==> src/rtl/wb_stage_param.sv <==
`default_nettype none
// ============================================================================
// Module   : wb_stage_param
// Brief    : MIPS MEM/WB stage register, load formatting, writeback select and
//            register-file port arbitration against a buffered MDU result FIFO.
// Revision : 1.0 - initial release
// ============================================================================
module wb_stage_param #(
    parameter int DATA_W = 32,
    parameter int ADDR_W = 5,
    parameter int DEPTH  = 2
) (
    input  logic                       clk,
    input  logic                       reset_n,
    input  logic                       stall,
    input  logic                       flush,
    input  logic                       in_valid,
    input  logic [DATA_W-1:0]          in_pc,
    input  logic [31:0]                in_instr,
    input  logic                       in_reg_we,
    input  logic [ADDR_W-1:0]          in_reg_addr,
    input  logic [1:0]                 in_wsel,
    input  logic [2:0]                 in_ld_mode,
    input  logic [DATA_W-1:0]          in_alu_result,
    input  logic [DATA_W-1:0]          in_mem_data,
    input  logic                       mdu_valid,
    output logic                       mdu_ready,
    input  logic [ADDR_W-1:0]          mdu_addr,
    input  logic [DATA_W-1:0]          mdu_data,
    output logic                       reg_write_en,
    output logic [ADDR_W-1:0]          reg_write_addr,
    output logic [DATA_W-1:0]          reg_write_data,
    output logic [DATA_W-1:0]          wb_pc,
    output logic [31:0]                wb_instr,
    output logic [$clog2(DEPTH+1)-1:0] buf_count
);

    localparam int PTR_W = (DEPTH > 1) ? $clog2(DEPTH) : 1;
    localparam int CNT_W = $clog2(DEPTH + 1);
    localparam logic [CNT_W-1:0] c_depth    = CNT_W'(DEPTH);
    localparam logic [PTR_W-1:0] c_last_ptr = PTR_W'(DEPTH - 1);

    localparam logic [1:0] c_wsel_mem  = 2'd1;
    localparam logic [1:0] c_wsel_link = 2'd2;
    localparam logic [2:0] c_ld_lb     = 3'd1;
    localparam logic [2:0] c_ld_lbu    = 3'd2;
    localparam logic [2:0] c_ld_lh     = 3'd3;
    localparam logic [2:0] c_ld_lhu    = 3'd4;

    logic              r_valid;
    logic [DATA_W-1:0] r_pc;
    logic [31:0]       r_instr;
    logic              r_reg_we;
    logic [ADDR_W-1:0] r_reg_addr;
    logic [1:0]        r_wsel;
    logic [2:0]        r_ld_mode;
    logic [DATA_W-1:0] r_alu;
    logic [DATA_W-1:0] r_mem;

    logic [ADDR_W-1:0] r_fifo_addr [DEPTH];
    logic [DATA_W-1:0] r_fifo_data [DEPTH];
    logic [PTR_W-1:0]  r_wr_ptr;
    logic [PTR_W-1:0]  r_rd_ptr;
    logic [CNT_W-1:0]  r_count;

    logic [1:0]        w_lane;
    logic [7:0]        w_byte;
    logic [15:0]       w_half;
    logic [DATA_W-1:0] w_load_data;
    logic [DATA_W-1:0] w_pipe_data;
    logic              w_pipe_we;
    logic              w_push;
    logic              w_pop;

    // Flush overrides stall only for the valid bit; payload follows stall.
    always_ff @(posedge clk or negedge reset_n) begin
        if (!reset_n) begin
            r_valid    <= 1'b0;
            r_pc       <= '0;
            r_instr    <= '0;
            r_reg_we   <= 1'b0;
            r_reg_addr <= '0;
            r_wsel     <= '0;
            r_ld_mode  <= '0;
            r_alu      <= '0;
            r_mem      <= '0;
        end else begin
            if (flush) begin
                r_valid <= 1'b0;
            end else if (!stall) begin
                r_valid <= in_valid;
            end
            if (!stall) begin
                r_pc       <= in_pc;
                r_instr    <= in_instr;
                r_reg_we   <= in_reg_we;
                r_reg_addr <= in_reg_addr;
                r_wsel     <= in_wsel;
                r_ld_mode  <= in_ld_mode;
                r_alu      <= in_alu_result;
                r_mem      <= in_mem_data;
            end
        end
    end

    always_comb begin
        w_lane      = r_alu[1:0];
        w_byte      = r_mem[{w_lane, 3'b000} +: 8];
        w_half      = r_mem[{w_lane[1], 4'b0000} +: 16];
        w_load_data = r_mem;
        case (r_ld_mode)
            c_ld_lb:  w_load_data = {{(DATA_W-8){w_byte[7]}}, w_byte};
            c_ld_lbu: w_load_data = {{(DATA_W-8){1'b0}}, w_byte};
            c_ld_lh:  w_load_data = {{(DATA_W-16){w_half[15]}}, w_half};
            c_ld_lhu: w_load_data = {{(DATA_W-16){1'b0}}, w_half};
            default:  w_load_data = r_mem;
        endcase
    end

    always_comb begin
        case (r_wsel)
            c_wsel_mem:  w_pipe_data = w_load_data;
            c_wsel_link: w_pipe_data = r_pc + DATA_W'(8);
            default:     w_pipe_data = r_alu;
        endcase
    end

    assign w_pipe_we = r_valid & r_reg_we & (r_reg_addr != '0);
    assign mdu_ready = reset_n & (r_count < c_depth);
    assign w_push    = mdu_valid & mdu_ready;
    // The pipeline owns the port whenever it writes; the FIFO drains otherwise.
    assign w_pop     = ~w_pipe_we & (r_count != '0);

    always_comb begin
        reg_write_en   = 1'b0;
        reg_write_addr = '0;
        reg_write_data = '0;
        if (w_pipe_we) begin
            reg_write_en   = 1'b1;
            reg_write_addr = r_reg_addr;
            reg_write_data = w_pipe_data;
        end else if (w_pop && (r_fifo_addr[r_rd_ptr] != '0)) begin
            reg_write_en   = 1'b1;
            reg_write_addr = r_fifo_addr[r_rd_ptr];
            reg_write_data = r_fifo_data[r_rd_ptr];
        end
    end

    always_ff @(posedge clk) begin
        if (w_push) begin
            r_fifo_addr[r_wr_ptr] <= mdu_addr;
            r_fifo_data[r_wr_ptr] <= mdu_data;
        end
    end

    always_ff @(posedge clk or negedge reset_n) begin
        if (!reset_n) begin
            r_wr_ptr <= '0;
            r_rd_ptr <= '0;
            r_count  <= '0;
        end else begin
            if (w_push) begin
                r_wr_ptr <= (r_wr_ptr == c_last_ptr) ? '0 : r_wr_ptr + 1'b1;
            end
            if (w_pop) begin
                r_rd_ptr <= (r_rd_ptr == c_last_ptr) ? '0 : r_rd_ptr + 1'b1;
            end
            case ({w_push, w_pop})
                2'b10:   r_count <= r_count + 1'b1;
                2'b01:   r_count <= r_count - 1'b1;
                default: r_count <= r_count;
            endcase
        end
    end

    assign wb_pc     = r_pc;
    assign wb_instr  = r_instr;
    assign buf_count = r_count;

endmodule
`default_nettype wire

==> config.mk <==
export PLATFORM = asap7
export DESIGN_NAME = wb_stage_param
export DESIGN_NICKNAME = d
export VERILOG_FILES = /design/src/rtl/wb_stage_param.sv
export SDC_FILE = /design/constraint.sdc
export NUM_CORES = 1
export LEC_CHECK = 0
export ABC_CLOCK_PERIOD_IN_PS = 220
export BUFFER_PORTS_ARGS = -buffer_cell BUFx4_ASAP7_75t_R
export CAP_MARGIN = 40
export CORE_MARGIN = 2
export CORE_UTILIZATION = 50
export CORNER = BC
export CTS_CLUSTER_SIZE = 16
export DETAILED_ROUTE_END_ITERATION = 12
export GPL_TIMING_DRIVEN = 0
export PLACE_DENSITY = 0.78
export SLEW_MARGIN = 10
export SYNTH_ARGS = -nofsm -noshare
export SYNTH_HDL_FRONTEND = slang
export SYNTH_SLANG_ARGS = --single-unit
==> constraint.sdc <==
# times in ps, capacitances in fF
create_clock -name clk -period 220 [get_ports clk]
set_input_delay 0 -clock clk [delete_from_list [all_inputs] [get_ports clk]]
set_output_delay 0 -clock clk [all_outputs]
set_load 5 [all_outputs]
==> metrics, run 1 <==
status=finished, violations left; violated checks=negative hold slack, negative setup slack; NetSw=2.502 mW; Setup CP Type=reg -> out; Routed WL per cell=2.608 um; Core Region=319.5 um2; Clock Tree Buf Depth=3; Hold Crit Class=in -> reg; Peak VDD IR=0.008700 V; sw frac=35.69%; Sequential Area=76.17 um2; final setup vio count=98; Seq cells post-synth=218; share of cells above drive strength 1=61.27%; I/O pin count=287; Logic pwr share=49.6%; pin count of the biggest net entering global routing=68; Leak=157.7 nW; power share of the sequential group=30.9%; worst slew pin tran=158.9 ps; via count=18450; Fillers=1094; WHS Path Cells=5; Die Footprint=483.7 um2; post-route setup slack=-100.3 ps; total global routing track utilization=13.57%; CTS tree=done; Finished Cell Area=274.7 um2; power per cell area=25520 mW/mm2; sequential share of the synthesized area=47.05%; Die Wd=21.99 um; first-pass GRT wire length=8.215 mm; dpl ws=-64.67 ps; area grow syn2layout=69.69%; flop2flop setup slack=26 ps; Final Slew Violations=0; Fin Setup TNS=-3166 ps; DRT Wirelength=6.823 mm; Gate Count Post-Synth=1169; Detail Route Antenna Nets=0; n_diodes=0; synthesized cell area=161.9 um2; Mapped Avg Cell Area=0.1385 um2; root buf cell=BUFx4; gr ovfl total=0; Hold Fails Final Rpt=97; Initial DRT Pass Iterations=4; critical path endpoint category=output port; ys flop type=DFFASRHQNx1; Hold WS=-22.43 ps; net count reported at finish=2646; clock-pin slew on the worst setup and hold paths=13 ps; RSZ-0062 raised after global routing=yes; Clock Sinks=218; Worst EP required=220 ps; DP HPWL=3.943 mm; fin crit share=145.6%; Yosys cell types=37; GPL Wtd Cong=0.5989; DRC=0; critical path arrival=320 ps; internal power=4.508 mW; Pwr Total=7.010 mW; cts bufs inserted=27; cell row count=66; largest fanout on the critical path=5; number of global-route vias before repair=14220; yosys warns=1; MaxCap Viol Count=0; commonest non-fill, non-tap cell in the layout=BUFx2; fin crit period=320.3 ps; kind of start point of the critical path=flop; Placed Area=201.9 um2; multi-input logic area=75.80 um2; most frequent cells in the layout=BUFx2 (862), BUFx4 (256), AO21x1 (196), DFFASRHQNx1 (144), TIEHIx1 (144); Slew headroom=50.34%; Async S/R FF share, synth=66.06%; DR vias/cell=7.054; IO Port Bufs=285; worst skew pair latency=76 ps; Starting DRT DRC Count=573; initial core utilization=50.67%; clock skew=5.129 ps; CTS H-tree depth=1; R2R depth=6; clock power share=19.5%; Max Freq=3122 MHz; DIE HEIGHT=21.99 um
-- cells in the mapped netlist, drive strengths merged, types with 17 or more instances --
library cell,number,share of area [%]
BUF,73,3.3
NAND2,58,3.1
INV,127,3.4
DFFASRHQN,144,34
DFFHQN,74,13
AND2,132,7.1
NOR2,84,4.5
AO222,24,2.6
AO21,200,11
OA211,17,1.2
OAI21,62,4.5
OR2,36,1.9
AO32,18,1.3
-- final cells by class --
| cell class | count | share of cell area, % |
|---|---|---|
| flip-flops and latches | 218 | 27.73 |
| inverters | 127 | 2.081 |
| well taps | 132 | 1.401 |
| clock inverters | 3 | 0.1805 |
| plain buffers | 72 | 2.415 |
| multi-input cells | 751 | 27.59 |
| repair buffers | 1123 | 33.83 |
| clock buffers | 46 | 2.479 |
| tie cells | 144 | 2.293 |
-- path summary, 6_finish.rpt --
check	start	to
setup / recovery	wb_pc[6]$_DFFE_PN0N_	reg_write_data[15]
max in group asynchronous	reset_n	wb_pc[25]$_DFFE_PN0N_
min in group asynchronous	reset_n	r_mem[10]$_DFFE_PN0N_
hold / removal	in_reg_addr[4]	r_reg_addr[4]$_DFFE_PN0N_
setup reg to reg	buf_count[1]$_DFFE_PN0P_	r_fifo_data[1][18]$_DFFE_PP_
hold reg to reg	r_fifo_data[0][28]$_DFFE_PP_	r_fifo_data[0][28]$_DFFE_PP_
-- power by group through the flow --
stage                     sequential, mW  clock (mW)  combinational, mW
after global routing                2.18        1.40               3.56
after detailed placement            2.18           0               2.68
final                               2.16        1.37               3.48
after floorplan                     2.14           0               1.92
after global placement              2.18           0               2.66
after CTS                           2.15        1.35               3.15
-- through the flow --
| stage | hold WS (ps) | util (%) | instances |
|---|---|---|---|
| 2_1_floorplan | -16.90 | - | 1312 |
| 3_3_place_gp | 10.48 | 63.00 | 1729 |
| 3_5_place_dp | 10.57 | 63.20 | 1731 |
| 4_1_cts | -59.36 | 75.73 | 2174 |
| 5_1_grt | -26.06 | 85.98 | 2616 |
| 6_report | -22.43 | 85.98 | 2616 |
-- what timing repair did --
action	in CTS	in global routing
hold buffers	363	437
cloned	2	0
setup buffers	30	5
hold endpoints to repair	298	258
gates resized for setup	118	15
pin swaps	36	10
setup endpoints to repair	38	98
-- per-layer routing --
| layer | part of all wire, % | wire [um] | GRT usage [%] |
|---|---|---|---|
| M2 | 27 | 1872 | 27.69 |
| M3 | 50 | 3417 | 27.46 |
| M4 | 16 | 1111 | 6.037 |
| M5 | 6.2 | 420 | 5.360 |
| M6 | 0.015 | 1 | 0 |
| M7 | 0 | 0 | 0 |
-- critical path, cell delays in order, from the launching register on --
cell and delay, ps:
DFFASRHQNx1 44, OR4x2 36, BUFx3 18, OR4x1 34
OR4x1 33, AO32x1 23, AO222x2 29, BUFx4 22
-- kinds of logic after synthesis --
logic type	Yosys count	synth area share, %
compound gates	370	24.38
xor+xnor	16	1.594
fa+ha+maj	7	0.5674
buf+inv	200	6.764
flops	218	47.05
other cells	1	0.02702
simple gates	357	19.62
-- flip-flops by register name, summed over array words and instances, names as in the netlist, 2 cells and up --
register / count
r_reg_addr: 5
wb_pc: 32
r_mem: 32
r_fifo_data: 64
r_alu: 32
wb_instr: 32
r_ld_mode: 3
r_wsel: 2
buf_count: 2
r_fifo_addr: 10
Power figures use the tool's default switching activity.
==> run 2, diff against run 1 <==
Settings changed: CELL_PAD_IN_SITES_DETAIL_PLACEMENT from default to 1, CELL_PAD_IN_SITES_GLOBAL_PLACEMENT from default to 1, CORE_UTILIZATION 50 to 39, PLACE_DENSITY 0.78 to default, PLACE_DENSITY_LB_ADDON from default to 0.1.
==> run 2 against run 1 <==
Against the previous run: highest routed layer unchanged; sequential share of layout area shrank 0.17 points; sequential cell count unchanged; global-route usage down 1.3 points; worst hold slack worse by 0.36 ps; clock-buffer cell count rose by 4; register-to-register slack better by 3 ps; non-clock buffer count grew 12; clock skew is 1.1 ps lower; the run still ends with negative hold slack, negative setup slack unresolved; sequential power is essentially flat.
==> metrics, run 2 (synthesized netlist as in run 1, its figures left out) <==
status=finished, violations left (unchanged); violated checks=negative hold slack, negative setup slack (unchanged); initial core utilization=39.90% (was 50.67%); max FFs per register=64 (unchanged); area grow syn2layout=70.73% (was 69.69%); worst skew pair latency=76 ps (about the same); Core Region=405.7 um2 (was 319.5 um2); RSZ-0062 raised after global routing=yes (unchanged); MaxCap Viol Count=0 (unchanged); number of global-route vias before repair=14810 (was 14220); clock skew=4.002 ps (was 5.129 ps); Initial DRT Pass Iterations=4 (unchanged); DIE HEIGHT=24.37 um (was 21.99 um); M2 WL=2.407 mm (was 1.872 mm); DRT Wirelength=7.787 mm (was 6.823 mm); flop2flop setup slack=29 ps (was 26 ps); net count reported at finish=2659 (was 2646); clock-pin slew on the worst setup and hold paths=13 ps (about the same); Setup CP Type=reg -> out (unchanged); share of cells above drive strength 1=61.43% (was 61.27%); fin crit period=329.4 ps (was 320.3 ps); root buf cell=BUFx4 (unchanged); Reg-to-Reg Start=r_reg_addr[1]$_DFFE_PN0N_ (was buf_count[1]$_DFFE_PN0P_); DR vias/cell=6.905 (was 7.054); kind of start point of the critical path=flop (unchanged); Hold WS=-22.79 ps (was -22.43 ps); Hold Crit Class=in -> reg (unchanged); multi-input logic area=75.74 um2 (was 75.80 um2); power per cell area=25750 mW/mm2 (was 25520 mW/mm2); CTS tree=done (unchanged); Sequential Area=76.17 um2 (unchanged); Leak=159.2 nW (was 157.7 nW); IO Port Bufs=285 (unchanged); first-pass GRT wire length=9.011 mm (was 8.215 mm); Peak VDD IR=0.01012 V (was 0.008700 V); Detail Route Antenna Nets=0 (unchanged); Hold Fails Final Rpt=96 (was 97); r2r endpoint=buf_count[1]$_DFFE_PN0P_ (was r_fifo_data[1][18]$_DFFE_PP_); Die Wd=24.37 um (was 21.99 um); Clock Sinks=218 (unchanged); largest fanout on the critical path=7 (was 5); Final Slew Violations=0 (unchanged); cts bufs inserted=28 (was 27); total global routing track utilization=12.28% (was 13.57%); dpl ws=-50.51 ps (was -64.67 ps); Hold Path Origin=in_instr[15] (was in_reg_addr[4]); cell row count=74 (was 66); DRC=0 (unchanged); DP HPWL=4.383 mm (was 3.943 mm); post-route setup slack=-109.4 ps (was -100.3 ps); final setup vio count=38 (was 98); GPL Wtd Cong=0.6000 (was 0.5989); fin crit share=149.7% (was 145.6%); commonest non-fill, non-tap cell in the layout=BUFx2 (unchanged); R2R depth=6 (unchanged); most frequent cells in the layout=BUFx2 (869), BUFx4 (252), AO21x1 (196), DFFASRHQNx1 (144), TIEHIx1 (144) (was BUFx2 (862), BUFx4 (256), AO21x1 (196), DFFASRHQNx1 (144), TIEHIx1 (144)); WL M3=4.017 mm (was 3.417 mm); worst slew pin tran=153.4 ps (was 158.9 ps); WHS Path Cells=5 (unchanged); Fillers=3411 (was 1094); Clock Tree Buf Depth=3 (unchanged); critical path endpoint category=output port (unchanged); Starting DRT DRC Count=408 (was 573); Largest Register=r_fifo_data (unchanged); critical path arrival=329 ps (was 320 ps); CTS H-tree depth=1 (unchanged); WL M4=954 um (was 1.111 mm); n_diodes=0 (unchanged); Slew headroom=52.07% (was 50.34%); Max Freq=3036 MHz (was 3122 MHz); pin count of the biggest net entering global routing=59 (was 68); Die Footprint=594.0 um2 (was 483.7 um2); Routed WL per cell=2.944 um (was 2.608 um); via count=18260 (was 18450); gr ovfl total=0 (unchanged); I/O pin count=287 (unchanged); Worst Hold Path EP=wb_instr[15]$_DFFE_PN0N_ (was r_reg_addr[4]$_DFFE_PN0N_); Worst EP required=220 ps (about the same)
==> run 2: stage by stage <==
stage                     util [%]  instances  total power [mW]  instance area (um2)  setup TNS [ps]
after floorplan                  -       1312             4.066                168.3          -63.55
after global placement       49.73       1745             4.877                201.7           -6996
after detailed placement     49.89       1747             4.904                202.4           -3533
after CTS                    59.73       2195             6.729                242.3           -3157
after global routing         68.13       2645             7.272                276.4           -3540
final                        68.13       2645             7.118                276.4           -3192
==> run 2: critical path, cell delays in order, from the launching register on <==
cell	delay [ps]
DFFASRHQNx1	50
OR4x2	38
OR5x1	37
BUFx6f	19
BUFx3	16
OR2x2	19
AO32x1	24
AO222x2	32
BUFx6f	16
==> run 2: layout make-up <==
type	count	area share [%]
Sequential cell	218	27.56
Multi-Input combinational cell	751	27.41
Tap cell	148	1.562
Inverter	127	2.057
Buffer	70	2.348
Timing Repair Buffer	1137	34.15
Clock buffer	50	2.638
Tie cell	144	2.279
==> run 2: power by group <==
group,internal [mW],leakage (nW),switching (mW)
logic,1.88,125,1.67
clock network,0.815,6.08,0.583
registers,1.86,28.2,0.312
total,4.56,159,2.56
==> run 2: what timing repair did <==
action                                 CTS  global route
gates cloned                             2             1
pin swaps                               46            22
setup endpoints to repair               38            98
hold buffers                           367           443
resized for setup                      112            39
setup buffers                           30             8
endpoints found under the hold margin  361           217
==> run 2: layer usage <==
metal | vias up | global-route usage (%) | share of wire (%)
M3 | 1531 | 25.58 | 52
M2 | 10020 | 25.70 | 31
M1 | 6436 | - | -
M7 | - | 0 | 0
M4 | 275 | 4.577 | 12
M5 | 6 | 4.088 | 5.2
M6 | 0 | 0 | 0.026
==> run 2: worst max path at each step <==
stage | from | to | slack, ps | cells past startpoint
final | wb_pc[6]$_DFFE_PN0N_ | reg_write_data[13] | -109 | 8
after global routing | wb_pc[6]$_DFFE_PN0N_ | reg_write_data[24] | -118 | 8
after CTS | wb_pc[6]$_DFFE_PN0N_ | reg_write_data[24] | -110 | 8
after detailed placement | wb_pc[3]$_DFFE_PN0N_ | reg_write_data[26] | -51 | 7
after global placement | reset_n | r_fifo_data[0][21]$_DFFE_PP_ | -84 | 7
after floorplan | wb_pc[3]$_DFFE_PN0N_ | reg_write_data[24] | -17 | 7
==> run 3, diff against run 2 <==
Settings changed: CORE_MARGIN 2 to 1.
==> run 3 against run 2 <==
Against the previous run: the flow still finishes with violations (negative hold slack, negative setup slack); clock-buffer cell count decreased by 3; cell area rose by 0.46%; sequential power about the same; global-route usage rose by 1.8 points.
==> metrics, run 3 (synthesized netlist as in run 1, its figures left out) <==
DR vias/cell=6.927 (was 6.905); Detail Route Antenna Nets=0 (unchanged); Core Region=411.2 um2 (was 405.7 um2); largest fanout on the critical path=5 (was 7); cell row count=75 (was 74); worst skew pair latency=78 ps (was 76 ps); Placed Area=202.4 um2 (about the same); Clock Tree Buf Depth=3 (unchanged); Starting DRT DRC Count=402 (was 408); Hold Crit Class=in -> reg (unchanged); Pwr Total=7.146 mW (was 7.118 mW); fin crit share=147.1% (was 149.7%); RSZ-0062 raised after global routing=yes (unchanged); CTS tree=done (unchanged); cts bufs inserted=28 (unchanged); kind of start point of the critical path=flop (unchanged); commonest non-fill, non-tap cell in the layout=BUFx2 (unchanged); CTS H-tree depth=1 (unchanged); DIE HEIGHT=22.37 um (was 24.37 um); DRT Wirelength=7.460 mm (was 7.787 mm); n_diodes=0 (unchanged); critical path endpoint category=output port (unchanged); Final Slew Violations=0 (unchanged); clock skew=5.774 ps (was 4.002 ps); post-route setup slack=-103.5 ps (was -109.4 ps); gr ovfl total=0 (unchanged); first-pass GRT wire length=8.784 mm (was 9.011 mm); worst slew pin tran=136.8 ps (was 153.4 ps); Finished Cell Area=277.6 um2 (was 276.4 um2); fin crit period=323.5 ps (was 329.4 ps); Max Freq=3091 MHz (was 3036 MHz); placed cells=1749 (was 1747); Layout Cells excl Fill=2663 (was 2645); flop2flop setup slack=26 ps (was 29 ps); DP HPWL=4.060 mm (was 4.383 mm); MaxCap Viol Count=0 (unchanged); Clock Sinks=218 (unchanged); number of global-route vias before repair=14750 (was 14810); area grow syn2layout=71.51% (was 70.73%); root buf cell=BUFx4 (unchanged); Largest Register=r_fifo_data (unchanged); Hold Fails Final Rpt=94 (was 96); power per cell area=25740 mW/mm2 (was 25750 mW/mm2); Peak VDD IR=0.01189 V (was 0.01012 V); via count=18450 (was 18260); Hold WS=-24.37 ps (was -22.79 ps); Worst EP required=220 ps (about the same); Die Wd=22.37 um (was 24.37 um); status=finished, violations left (unchanged); Die Footprint=500.6 um2 (was 594.0 um2); I/O pin count=287 (unchanged); Leak=160.2 nW (was 159.2 nW); pin count of the biggest net entering global routing=66 (was 59); Setup CP Type=reg -> out (unchanged); Fin Setup TNS=-3055 ps (was -3192 ps); share of cells above drive strength 1=61.76% (was 61.43%); violated checks=negative hold slack, negative setup slack (unchanged); max FFs per register=64 (unchanged); Slew headroom=57.25% (was 52.07%); clock-pin slew on the worst setup and hold paths=13 ps (about the same); most frequent cells in the layout=BUFx2 (881), BUFx4 (250), AO21x1 (196), DFFASRHQNx1 (144), TIEHIx1 (144) (was BUFx2 (869), BUFx4 (252), AO21x1 (196), DFFASRHQNx1 (144), TIEHIx1 (144)); dpl ws=-49.20 ps (was -50.51 ps); DRC=0 (unchanged); final setup vio count=38 (unchanged); Routed WL per cell=2.801 um (was 2.944 um); IO Port Bufs=285 (unchanged); critical path arrival=324 ps (was 329 ps); final core occ=67.53% (was 68.13%); net count reported at finish=2677 (was 2659); initial core utilization=39.37% (was 39.90%); Initial DRT Pass Iterations=4 (unchanged); total global routing track utilization=14.12% (was 12.28%); GPL Wtd Cong=0.6060 (was 0.6000)
run 3: layout make-up:
class,instances,area [um2]
inverter,127,5.701
buffer,71,6.284
sequential,218,76.17
timing repair buffer,1154,96.18
clock inverter,1,0.1021
tie,144,6.299
fill,3482,133.5
multi-input combinational,751,75.67
tap,150,4.374
clock buffer,47,6.867
run 3: worst max-delay path, cell delays in order, from the launching register on:
cell         delay [ps]
DFFASRHQNx1          44
OR4x2                37
OR5x1                37
BUFx6f               19
OR4x1                31
XNOR2x1              18
AND2x2               16
OR3x2                24
BUFx6f               15
run 3: report_power, final:
part	total (mW)	switching [mW]	internal [mW]
Sequential	2.17	0.304	1.86
Combinational	3.62	1.67	1.95
Clock	1.37	0.593	0.772
run 3: routing by layer:
metal | global-route usage, % | up-vias | wire, um
M1 | - | 6470 | -
M2 | 30.90 | 10080 | 2342
M3 | 30.34 | 1590 | 3928
M4 | 3.983 | 299 | 830
M5 | 3.440 | 4 | 349
M6 | 0 | 4 | 0
M7 | 0 | - | 8
run 3: worst paths after layout:
path	from	end	cells past startpoint
max	wb_pc[5]$_DFFE_PN0N_	reg_write_data[24]	8
min	in_pc[6]	wb_pc[6]$_DFFE_PN0N_	5
max reg2reg	buf_count[1]$_DFFE_PN0P_	r_fifo_data[1][17]$_DFFE_PP_	6
min reg2reg	r_fifo_data[1][25]$_DFFE_PP_	r_fifo_data[1][25]$_DFFE_PP_	2
max in group asynchronous	reset_n	wb_instr[18]$_DFFE_PN0N_	8
min in group asynchronous	reset_n	wb_pc[28]$_DFFE_PN0N_	7
run 3: what timing repair did:
item | 4_1_cts | 5_1_grt
setup buffers | 35 | 11
gates cloned | 5 | 0
endpoints found under the hold margin | 361 | 217
hold buffers | 370 | 447
pin swaps | 39 | 21
endpoints found under the setup margin | 38 | 97
resized for setup | 120 | 31
